==> config.mk <==
export PLATFORM = asap7
export DESIGN_NAME = led_pattern_engine
export DESIGN_NICKNAME = d
export VERILOG_FILES = /design/src/rtl/led_pattern_pkg.sv /design/src/rtl/tick_divider.sv /design/src/rtl/led_pattern_engine.sv
export SDC_FILE = /design/constraint.sdc
export NUM_CORES = 1
export LEC_CHECK = 0
export BUFFER_PORTS_ARGS = -buffer_cell BUFx3_ASAP7_75t_R
export CAP_MARGIN = 20
export CELL_PAD_IN_SITES_DETAIL_PLACEMENT = 1
export CELL_PAD_IN_SITES_GLOBAL_PLACEMENT = 1
export CORE_ASPECT_RATIO = 2
export CORE_UTILIZATION = 46
export CORNER = TC
export CTS_BUF_LIST = BUFx16f_ASAP7_75t_R
export DETAILED_ROUTE_END_ITERATION = 16
export HOLD_SLACK_MARGIN = 10.0
export PLACE_DENSITY_LB_ADDON = 0.1
export SETUP_SLACK_MARGIN = 40.0
export SYNTH_ARGS = -nofsm -noshare
export SYNTH_HDL_FRONTEND = slang
export SYNTH_HIERARCHICAL = 1
export SYNTH_MINIMUM_KEEP_SIZE = 0
export SYNTH_SLANG_ARGS = --single-unit
export TNS_END_PERCENT = 5
==> constraint.sdc <==
# times in ps, capacitances in fF
create_clock -name initial_clk -period 365 [get_ports initial_clk]
set_input_delay 73 -clock initial_clk [delete_from_list [all_inputs] [get_ports initial_clk]]
set_output_delay 73 -clock initial_clk [all_outputs]
set_load 1 [all_outputs]
==> src/rtl/led_pattern_pkg.sv <==
// Shared definitions for the LED pattern engine: mode encodings and bounce FSM states.
package led_pattern_pkg;

    localparam logic [1:0] MODE_ROL    = 2'b00;
    localparam logic [1:0] MODE_ROR    = 2'b01;
    localparam logic [1:0] MODE_BOUNCE = 2'b10;
    localparam logic [1:0] MODE_HOLD   = 2'b11;

    typedef enum logic {
        UP   = 1'b0,
        DOWN = 1'b1
    } bounce_state_t;

endpackage

==> src/rtl/tick_divider.sv <==
// Clock-enable divider: pulses tick for one cycle every DIV cycles of run=1; holds while run=0.
module tick_divider
    import led_pattern_pkg::*;
#(
    parameter int DIV = 25000000
) (
    input  logic initial_clk,
    input  logic initial_reset,
    input  logic run,
    output logic tick
);

    localparam int             CW   = $clog2(DIV);
    localparam logic [CW-1:0]  LAST = CW'(DIV - 1);

    logic [CW-1:0] count;

    assign tick = run && (count == LAST);

    always_ff @(posedge initial_clk) begin
        if (initial_reset) begin
            count <= '0;
        end else if (tick) begin
            count <= '0;
        end else if (run) begin
            count <= count + CW'(1);
        end
    end

endmodule

==> src/rtl/led_pattern_engine.sv <==
// LED pattern engine: rotate-left/right, bounce and hold on a divided clock-enable.
// Bounce FSM is present only when LED_BOUNCE_EN is defined; otherwise mode 10 acts as hold.
module led_pattern_engine
    import led_pattern_pkg::*;
#(
    parameter int               WIDTH = 8,
    parameter int               DIV   = 25000000,
    parameter logic [WIDTH-1:0] SEED  = WIDTH'(1)
) (
    input  logic             initial_clk,
    input  logic             initial_reset,
    input  logic             run,
    input  logic [1:0]       mode,
    input  logic             load,
    input  logic [WIDTH-1:0] load_data,
    output logic [WIDTH-1:0] rotate_answer,
    output logic             step_tick,
    output logic             wrap
);

    logic             tick;
    logic             div_clear;
    logic [WIDTH-1:0] pat_next;
    logic             wrap_next;
    logic [WIDTH-1:0] rol;
    logic [WIDTH-1:0] ror;

    // A load restarts the step period, so it clears the divider like a reset.
    assign div_clear = initial_reset | load;

    tick_divider #(
        .DIV(DIV)
    ) u_div (
        .initial_clk  (initial_clk),
        .initial_reset(div_clear),
        .run          (run),
        .tick         (tick)
    );

    assign rol = {rotate_answer[WIDTH-2:0], rotate_answer[WIDTH-1]};
    assign ror = {rotate_answer[0], rotate_answer[WIDTH-1:1]};

`ifdef LED_BOUNCE_EN
    bounce_state_t state;
    bounce_state_t state_next;

    always_ff @(posedge initial_clk) begin
        if (initial_reset) begin
            state <= UP;
        end else if (load) begin
            state <= UP;
        end else if (tick) begin
            state <= state_next;
        end
    end
`endif

    always_comb begin
        pat_next  = rotate_answer;
        wrap_next = 1'b0;
`ifdef LED_BOUNCE_EN
        state_next = state;
`endif
        case (mode)
            MODE_ROL: begin
                pat_next  = rol;
                wrap_next = rotate_answer[WIDTH-1];
            end
            MODE_ROR: begin
                pat_next  = ror;
                wrap_next = rotate_answer[0];
            end
`ifdef LED_BOUNCE_EN
            MODE_BOUNCE: begin
                // Reversal and the first step in the new direction happen together.
                if (state == UP) begin
                    if (rotate_answer[WIDTH-1]) begin
                        state_next = DOWN;
                        pat_next   = ror;
                        wrap_next  = 1'b1;
                    end else begin
                        pat_next = rol;
                    end
                end else begin
                    if (rotate_answer[0]) begin
                        state_next = UP;
                        pat_next   = rol;
                        wrap_next  = 1'b1;
                    end else begin
                        pat_next = ror;
                    end
                end
            end
`endif
            default: begin
                pat_next  = rotate_answer;
                wrap_next = 1'b0;
            end
        endcase
    end

    always_ff @(posedge initial_clk) begin
        if (initial_reset) begin
            rotate_answer <= SEED;
            step_tick     <= 1'b0;
            wrap          <= 1'b0;
        end else if (load) begin
            rotate_answer <= load_data;
            step_tick     <= 1'b0;
            wrap          <= 1'b0;
        end else begin
            step_tick <= tick;
            wrap      <= tick & wrap_next;
            if (tick) begin
                rotate_answer <= pat_next;
            end
        end
    end

endmodule

==> metrics.cfg, run 1 <==
[status]
outcome = finished clean

[logic_synthesis]
yosysWarnings = 33
synth_area_leaders = DFFHQNx1, OR4x1, AO21x1
syn-num-nets = 227
syn_area_um2 = 27.5
avgSynthCellArea_um2 = 0.129
synth_fa_ha_area_share_pct = 0
synth.distinct_cells = 29
synthXorXnorAreaFrac_pct = 5.25
synth_compound_area_share_pct = 20.5
syn_inst = 213
synth_top_cell_by_area = DFFHQNx1
synth_top_area_share_pct = 37.1
synth_comb_area_leader = simple AND/OR/NAND/NOR gates
ys_ff_latch = 35
ys_seq_area_share_pct = 37.1
synthSimpleGateAreaFrac_pct = 29.0

[sta]
period_minus_slack_ps = 317
finalSetupViolations = 0
finalHoldViolations = 0
hold_ws_ps = 68.4
timing.final.crit_share_pct = 86.7
worstMarginPinSlew_ps = 79.5
finalWorstSetupSlack_ps = 48.4
max_clock_freq_ghz = 3.16
skew_ps = 2.19
rsz0062_at_grt = yes
relSlewSlack_pct = 75.2
drv_slew = 0
tns_ps = 0

[clock_network]
postCtsHoldBufs = 0
htreeDepth = 2
cts_resized = 0
cts-root-buf = BUFx16f
clock_latency_ps = 40
numCtsBuffers = 5
tritoncts = built
clk_pin_slew_ps = 10
cts_sinks = 35
clk_path_buf_depth = 2

[drt]
drtIter0Drc = 46
vias = 1960
drc = 0
post_drt_wl_per_cell_um = 1.57
ant_nets = 0
drt-total-wl_um = 508
firstDrtPassIters = 2
via_per_inst = 6.05

[finish]
final.fill_count = 420
drive_above_1_share_pct = 39.8
final_util_pct = 57.2
syn_to_final_growth_pct = 21.4
stdcell_count = 324
multi_input_comb_area_um2 = 15.0
fin_nets = 257
seqCellArea_um2 = 10.2
diodes = 0

[place]
gp_congestion = 0.508
port_buffers = 23
hpwlAfterDp_um = 377
dpl.cell_count = 308
dp_worst_setup_slack_ps = 35.6

[critical_path]
endpoint = rotate_answer[5]
r2r_slack_ps = 48
r2r_start = u_div/count[5]
crit_fanout = 7
crit_path_end_kind = register
r2r-end = rotate_answer[5]
required_ps = 400
crit_path_start = u_div/count[5]
worst-setup-path-type = reg2reg
critPathLaunchType = register
reg2reg_depth = 9
cp.arrival_ps = 352

[grt]
grt_overflow_total = 0
grt_use_total_pct = 6.68
grt_max_degree = 23
grt_pass1_wl_um = 844
grt_pass1_vias = 1925

[floorplan]
io_pins = 24
die_h_um = 12.9
die_w_um = 7.47
fp.coreArea_um2 = 58.3
die_area_um2 = 96.5
placementRows = 40
initial_core_util_pct = 47.1

[worst_hold_path]
holdPathStages = 2
hold_path.class = reg2reg

[flow_run]
cap_violations = 0

[pwr]
irDropWorstVdd_mv = 5.38
cellPowerDensity_nw_per_um2 = 8690
leakage_nw = 31.0

synth_stat cells:
cell type and count:
OA21x2 9, BUFx3 1, OR2x2 6, XNOR2x2 1, AND2x2 9, BUFx12f 1
INVx1 16, OR2x4 2, AND3x2 2, AND3x1 14, DFFHQNx1 35, OR5x1 2
NOR2x2 1, OR3x1 14, OAI21x1 7, XOR2x2 8, AND4x1 2, NOR2x1 3
AO21x1 18, INVx2 5, OA211x2 11, BUFx6f 3, BUFx2 3, OA31x2 1
AOI21x1 7, BUFx4f 2, NAND2x1 12, AND2x4 1, OR4x1 17
through the flow:
step | power [mW] | area, um^2
after global routing | 0.297 | 33.4
after CTS | 0.293 | 32.8
after global placement | 0.148 | 30.8
final | 0.290 | 33.4
after detailed placement | 0.148 | 30.8
after floorplan | 0.142 | 27.5
cell type report:
| type | count | area share [%] |
|---|---|---|
| multi-input cells | 147 | 45.1 |
| flip-flops and latches | 35 | 30.6 |
| repair buffers | 33 | 9.00 |
| well taps | 80 | 6.99 |
| clock buffers | 5 | 4.81 |
| inverters | 21 | 2.97 |
| clock inverters | 3 | 0.524 |
worst min-delay path by stage:
stage / startpoint / to / slack [ps]
2_1_floorplan: rotate_answer[1] / rotate_answer[1] / 67
3_3_place_gp: rotate_answer[6] / rotate_answer[6] / 69
3_5_place_dp: rotate_answer[6] / rotate_answer[6] / 69
4_1_cts: rotate_answer[6] / rotate_answer[6] / 69
5_1_grt: rotate_answer[5] / rotate_answer[5] / 70
6_report: rotate_answer[5] / rotate_answer[5] / 68
layer usage:
layer  wire length, um  track usage, %  vias to the layer above
M5                  22            2.93                        0
M7                   0               0                        -
M1                   -               -                      806
M2                 193            13.4                     1070
M3                 267            13.9                       58
M4                  25            2.30                       26
M6                   0               0                        0
cell usage in the layout (no fill, tap or decap):
cell type / n
INVx1: 16
AND4x1: 2
OAI21x1: 7
OR5x1: 2
XOR2x2: 8
BUFx6f: 2
AOI21x1: 7
BUFx3: 31
XNOR2x2: 1
OR2x2: 6
NAND2x1: 12
AND2x4: 1
OR3x1: 14
AND2x2: 9
INVx2: 8
AND3x1: 14
OR4x1: 17
NOR2x2: 1
AND3x2: 2
OA21x2: 9
BUFx16f: 5
DFFHQNx1: 35
NOR2x1: 3
AO21x1: 18
OR2x4: 2
OA31x2: 1
OA211x2: 11
cells by family (layout without fill, tap and decap cells):
| family | count (synthesis) | count (layout) |
|---|---|---|
| buf+inv | 31 | 62 |
| flops | 35 | 35 |
| xor+xnor | 9 | 9 |
| simple gates | 85 | 85 |
| compound gates | 53 | 53 |
sequential cells by signal (all words and copies together), names as in the netlist:
name	count
u_div/count	25
wrap	1
rotate_answer	8
step_tick	1
critical path: stages, from the launching register on:
cell and delay, ps:
DFFHQNx1 57, OR5x1 55, OR3x1 36, NOR2x1 13, AND4x1 37, INVx2 10
OA21x2 31, BUFx6f 24, AO21x1 23, OA21x2 23
timing repair:
item / in CTS / in global routing
endpoints found under the setup margin: 1 / 7
setup buffers: 2 / 6
pin swaps: 1 / 6
where the power goes:
group | switching (mW) | total (mW) | internal (mW)
sequential | 0.00181 | 0.119 | 0.118
combinational | 0.0120 | 0.0266 | 0.0145
clock | 0.0478 | 0.144 | 0.0964
total | 0.0616 | 0.290 | 0.228
Note: power is estimated with default switching activity, not from simulation.
==> inputs of run 2 (changes only) <==
--- a/config.mk
+++ b/config.mk
@@ -5,12 +5,13 @@
 export SDC_FILE = /design/constraint.sdc
 export NUM_CORES = 1
 export LEC_CHECK = 0
+export ABC_AREA = 1
 export BUFFER_PORTS_ARGS = -buffer_cell BUFx3_ASAP7_75t_R
 export CAP_MARGIN = 20
 export CELL_PAD_IN_SITES_DETAIL_PLACEMENT = 1
 export CELL_PAD_IN_SITES_GLOBAL_PLACEMENT = 1
 export CORE_ASPECT_RATIO = 2
-export CORE_UTILIZATION = 46
+export CORE_UTILIZATION = 48
 export CORNER = TC
 export CTS_BUF_LIST = BUFx16f_ASAP7_75t_R
 export DETAILED_ROUTE_END_ITERATION = 16
==> constraint.sdc (replaced) <==
# times in ps, capacitances in fF
create_clock -name initial_clk -period 360 [get_ports initial_clk]
set_input_delay 72 -clock initial_clk [delete_from_list [all_inputs] [get_ports initial_clk]]
set_output_delay 72 -clock initial_clk [all_outputs]
set_load 1 [all_outputs]
==> run 2 against run 1 <==
- via count is 32% higher
- setup slack improved by 17 ps
- final area up 35%
- routed wire length increased by 54%
- count of clock-buffer cells in the layout unchanged
- area after synthesis up 44%
- non-clock buffer count fell by 6
- sequential power about the same
- critical path type unchanged
- largest cell class unchanged
==> metrics.cfg, run 2 <==
[status]
outcome = finished clean  ; unchanged

[clock_network]
numCtsBuffers = 5  ; unchanged
cts-root-buf = BUFx16f  ; unchanged
cts_resized = 0  ; unchanged
cts_sinks = 35  ; unchanged
clock_latency_ps = 40  ; about the same
htreeDepth = 2  ; unchanged
postCtsHoldBufs = 0  ; unchanged
clk_pin_slew_ps = 10  ; about the same
clk_path_buf_depth = 2  ; unchanged
cts_setup_buffers = 0  ; was 2
tritoncts = built  ; unchanged

[logic_synthesis]
synth_top_area_share_pct = 25.8  ; was 37.1%
synth.most_common_cell = NOR2x1  ; was DFFHQNx1
syn_inst = 333  ; was 213
yosysWarnings = 33  ; unchanged
synthXorXnorAreaFrac_pct = 1.22  ; was 5.25%
syn-num-nets = 347  ; was 227
ys_ff_latch = 35  ; unchanged
synth_compound_area_share_pct = 20.0  ; was 20.5%
avgSynthCellArea_um2 = 0.119  ; was 0.129 um^2
synth_commonest_cells = NOR2x1, NAND2x1, INVx1  ; was DFFHQNx1, AO21x1, OR4x1
ys_seq_area_share_pct = 25.8  ; was 37.1%
synthSimpleGateAreaFrac_pct = 44.1  ; was 29.0%
synth_fa_ha_area_share_pct = 0  ; unchanged
synth.distinct_cells = 24  ; was 29
synth_comb_area_leader = simple AND/OR/NAND/NOR gates  ; unchanged
synth_top_cell_by_area = DFFHQNx1  ; unchanged
async_flop_share_pct = 0  ; unchanged
synth_area_leaders = DFFHQNx1, NOR2x1, NAND2x1  ; was DFFHQNx1, OR4x1, AO21x1
syn_area_um2 = 39.5  ; was 27.5 um^2
synth-main-ff-cell = DFFHQNx1  ; unchanged

[finish]
seqCellArea_um2 = 10.2  ; unchanged
diodes = 0  ; unchanged
fin_nets = 371  ; was 257
final_common_cell = NOR2x1  ; was DFFHQNx1
syn_to_final_growth_pct = 14.1  ; was 21.4%
multi_input_comb_area_um2 = 25.8  ; was 15.0 um^2
final.fill_count = 610  ; was 420
layout_common_cells = NOR2x1, NAND2x1, INVx1  ; was DFFHQNx1, BUFx3, AO21x1
largest_reg_flops = 25  ; unchanged
largestRegisters = u_div/count: 25 flops, rotate_answer: 8 flops  ; unchanged
largest-register = u_div/count  ; unchanged
drive_above_1_share_pct = 15.6  ; was 39.8%

[critical_path]
r2r_slack_ps = 66  ; was 48 ps
required_ps = 386  ; was 400 ps
critPathLaunchType = register  ; unchanged
reg2reg_depth = 7  ; was 9
crit_fanout = 8  ; was 7
worst-setup-path-type = reg2reg  ; unchanged
cp.arrival_ps = 320  ; was 352 ps
r2r-end = rotate_answer[2]  ; was rotate_answer[5]
crit_path_end_kind = register  ; unchanged
r2r_start = u_div/count[20]  ; was u_div/count[5]

[floorplan]
placementRows = 47  ; was 40
die_area_um2 = 125  ; was 96.5 um^2
io_pins = 24  ; unchanged
die_w_um = 8.42  ; was 7.47 um
fp.coreArea_um2 = 80.9  ; was 58.3 um^2
initial_core_util_pct = 48.9  ; was 47.1%
die_h_um = 14.8  ; was 12.9 um

[grt]
grt_pass1_vias = 2782  ; was 1925
grt_overflow_total = 0  ; unchanged
grt_max_degree = 18  ; was 23
grt_use_total_pct = 8.36  ; was 6.68%
grt_pass1_wl_um = 1290  ; was 844 um

[sta]
worstMarginPinSlew_ps = 106  ; was 79.5 ps
timing.final.crit_share_pct = 81.8  ; was 86.7%
hold_ws_ps = 53.3  ; was 68.4 ps
max_clock_freq_ghz = 3.40  ; was 3.16 GHz
skew_ps = 1.96  ; was 2.19 ps
tns_ps = 0  ; unchanged
drv_slew = 0  ; unchanged
period_minus_slack_ps = 294  ; was 317 ps
rsz0062_at_grt = no  ; was yes
finalHoldViolations = 0  ; unchanged
relSlewSlack_pct = 67.0  ; was 75.2%
finalSetupViolations = 0  ; unchanged

[pwr]
power_mw = 0.302  ; was 0.290 mW
irDropWorstVdd_mv = 2.18  ; was 5.38 mV
cellPowerDensity_nw_per_um2 = 6690  ; was 8690 nW/um^2
leakage_nw = 34.0  ; was 31.0 nW

[worst_hold_path]
hold-path-endpoint = rotate_answer[0]  ; was rotate_answer[5]
hold_path.class = in2reg  ; was reg2reg
min_from = initial_reset  ; was rotate_answer[5]
holdPathStages = 3  ; was 2

[drt]
firstDrtPassIters = 3  ; was 2
drc = 0  ; unchanged
post_drt_wl_per_cell_um = 1.73  ; was 1.57 um
drt-total-wl_um = 780  ; was 508 um
vias = 2579  ; was 1960
drtIter0Drc = 29  ; was 46
ant_nets = 0  ; unchanged
via_per_inst = 5.71  ; was 6.05

[place]
hpwlAfterDp_um = 659  ; was 377 um
port_buffers = 23  ; unchanged
gp_congestion = 0.535  ; was 0.508

[flow_run]
cap_violations = 0  ; unchanged

## run 2: cell count changes in the layout (fill, tap and decap cells not counted), moves of 11 or more
| cell | change |
|---|---|
| AND3x1 | -12 |
| AO21x1 | -14 |
| OR3x1 | -13 |
| NOR2x1 | +62 |
| OA211x2 | -11 |
| NOR3x1 | +25 |
| OR4x1 | -17 |
| AOI21x1 | +28 |
| INVx1 | +28 |
| NAND2x1 | +40 |
| OAI21x1 | +22 |
## run 2: cells by family (layout without fill, tap and decap cells)
group / after synthesis / in the layout
and+or+nand+nor: 170 / 170
AOI/OAI and AO/OA: 69 / 69
xor gates and xnor gates: 3 / 3
buffers and inverters: 56 / 81
DFF: 35 / 35
## run 2: how the worst max path moves through the flow
stage	from	endpoint	slack, ps	depth (start not counted)
global placement	u_div/count[20]	rotate_answer[2]	64	7
CTS	u_div/count[20]	rotate_answer[2]	65	7
floorplan	run	rotate_answer[1]	86	8
detailed placement	u_div/count[20]	rotate_answer[2]	61	7
finish	u_div/count[20]	rotate_answer[2]	66	7
global route	u_div/count[20]	rotate_answer[5]	54	7
## run 2: layer usage
metal	GRT usage, %	vias up	share of wire, %	routed length, um
M1	-	1099	-	-
M2	12.7	1420	29	226
M3	22.1	44	65	506
M4	1.67	16	3.6	28
M5	2.56	0	2.4	19
M6	0	0	0	0
M7	0	-	0	0
## run 2: layout make-up
cell class              count  area share (%)
clock buffers               5            3.56
repair buffers             27            5.24
flip-flops and latches     35            22.6
clock inverters             3           0.356
well taps                  94            6.08
inverters                  46            4.85
multi-input cells         242            57.3
## run 2: where the power goes
part / internal, mW / leakage [nW] / switching [mW]
registers: 0.119 / 7.72 / 0.00293
clock network: 0.0976 / 2.69 / 0.0507
logic: 0.0115 / 23.6 / 0.0200
## run 2: worst max-delay path: stages, from the launching register on
cell	delay [ps]
DFFHQNx1	70
NOR2x1	31
NAND2x1	33
NOR3x1	25
AND2x2	28
AOI21x1	50
AOI21x1	25
AOI21x1	15
## run 2: metrics by stage
step | util [%] | setup WS, ps | area [um^2] | cells
6_report | 55.8 | 65.6 | 45.1 | 452
5_1_grt | 55.8 | 53.8 | 45.1 | 452
4_1_cts | 55.8 | 65.0 | 45.1 | 452
3_5_place_dp | 53.6 | 60.9 | 43.3 | 444
3_3_place_gp | 53.6 | 64.0 | 43.3 | 444
2_1_floorplan | - | 86.2 | 39.5 | 333
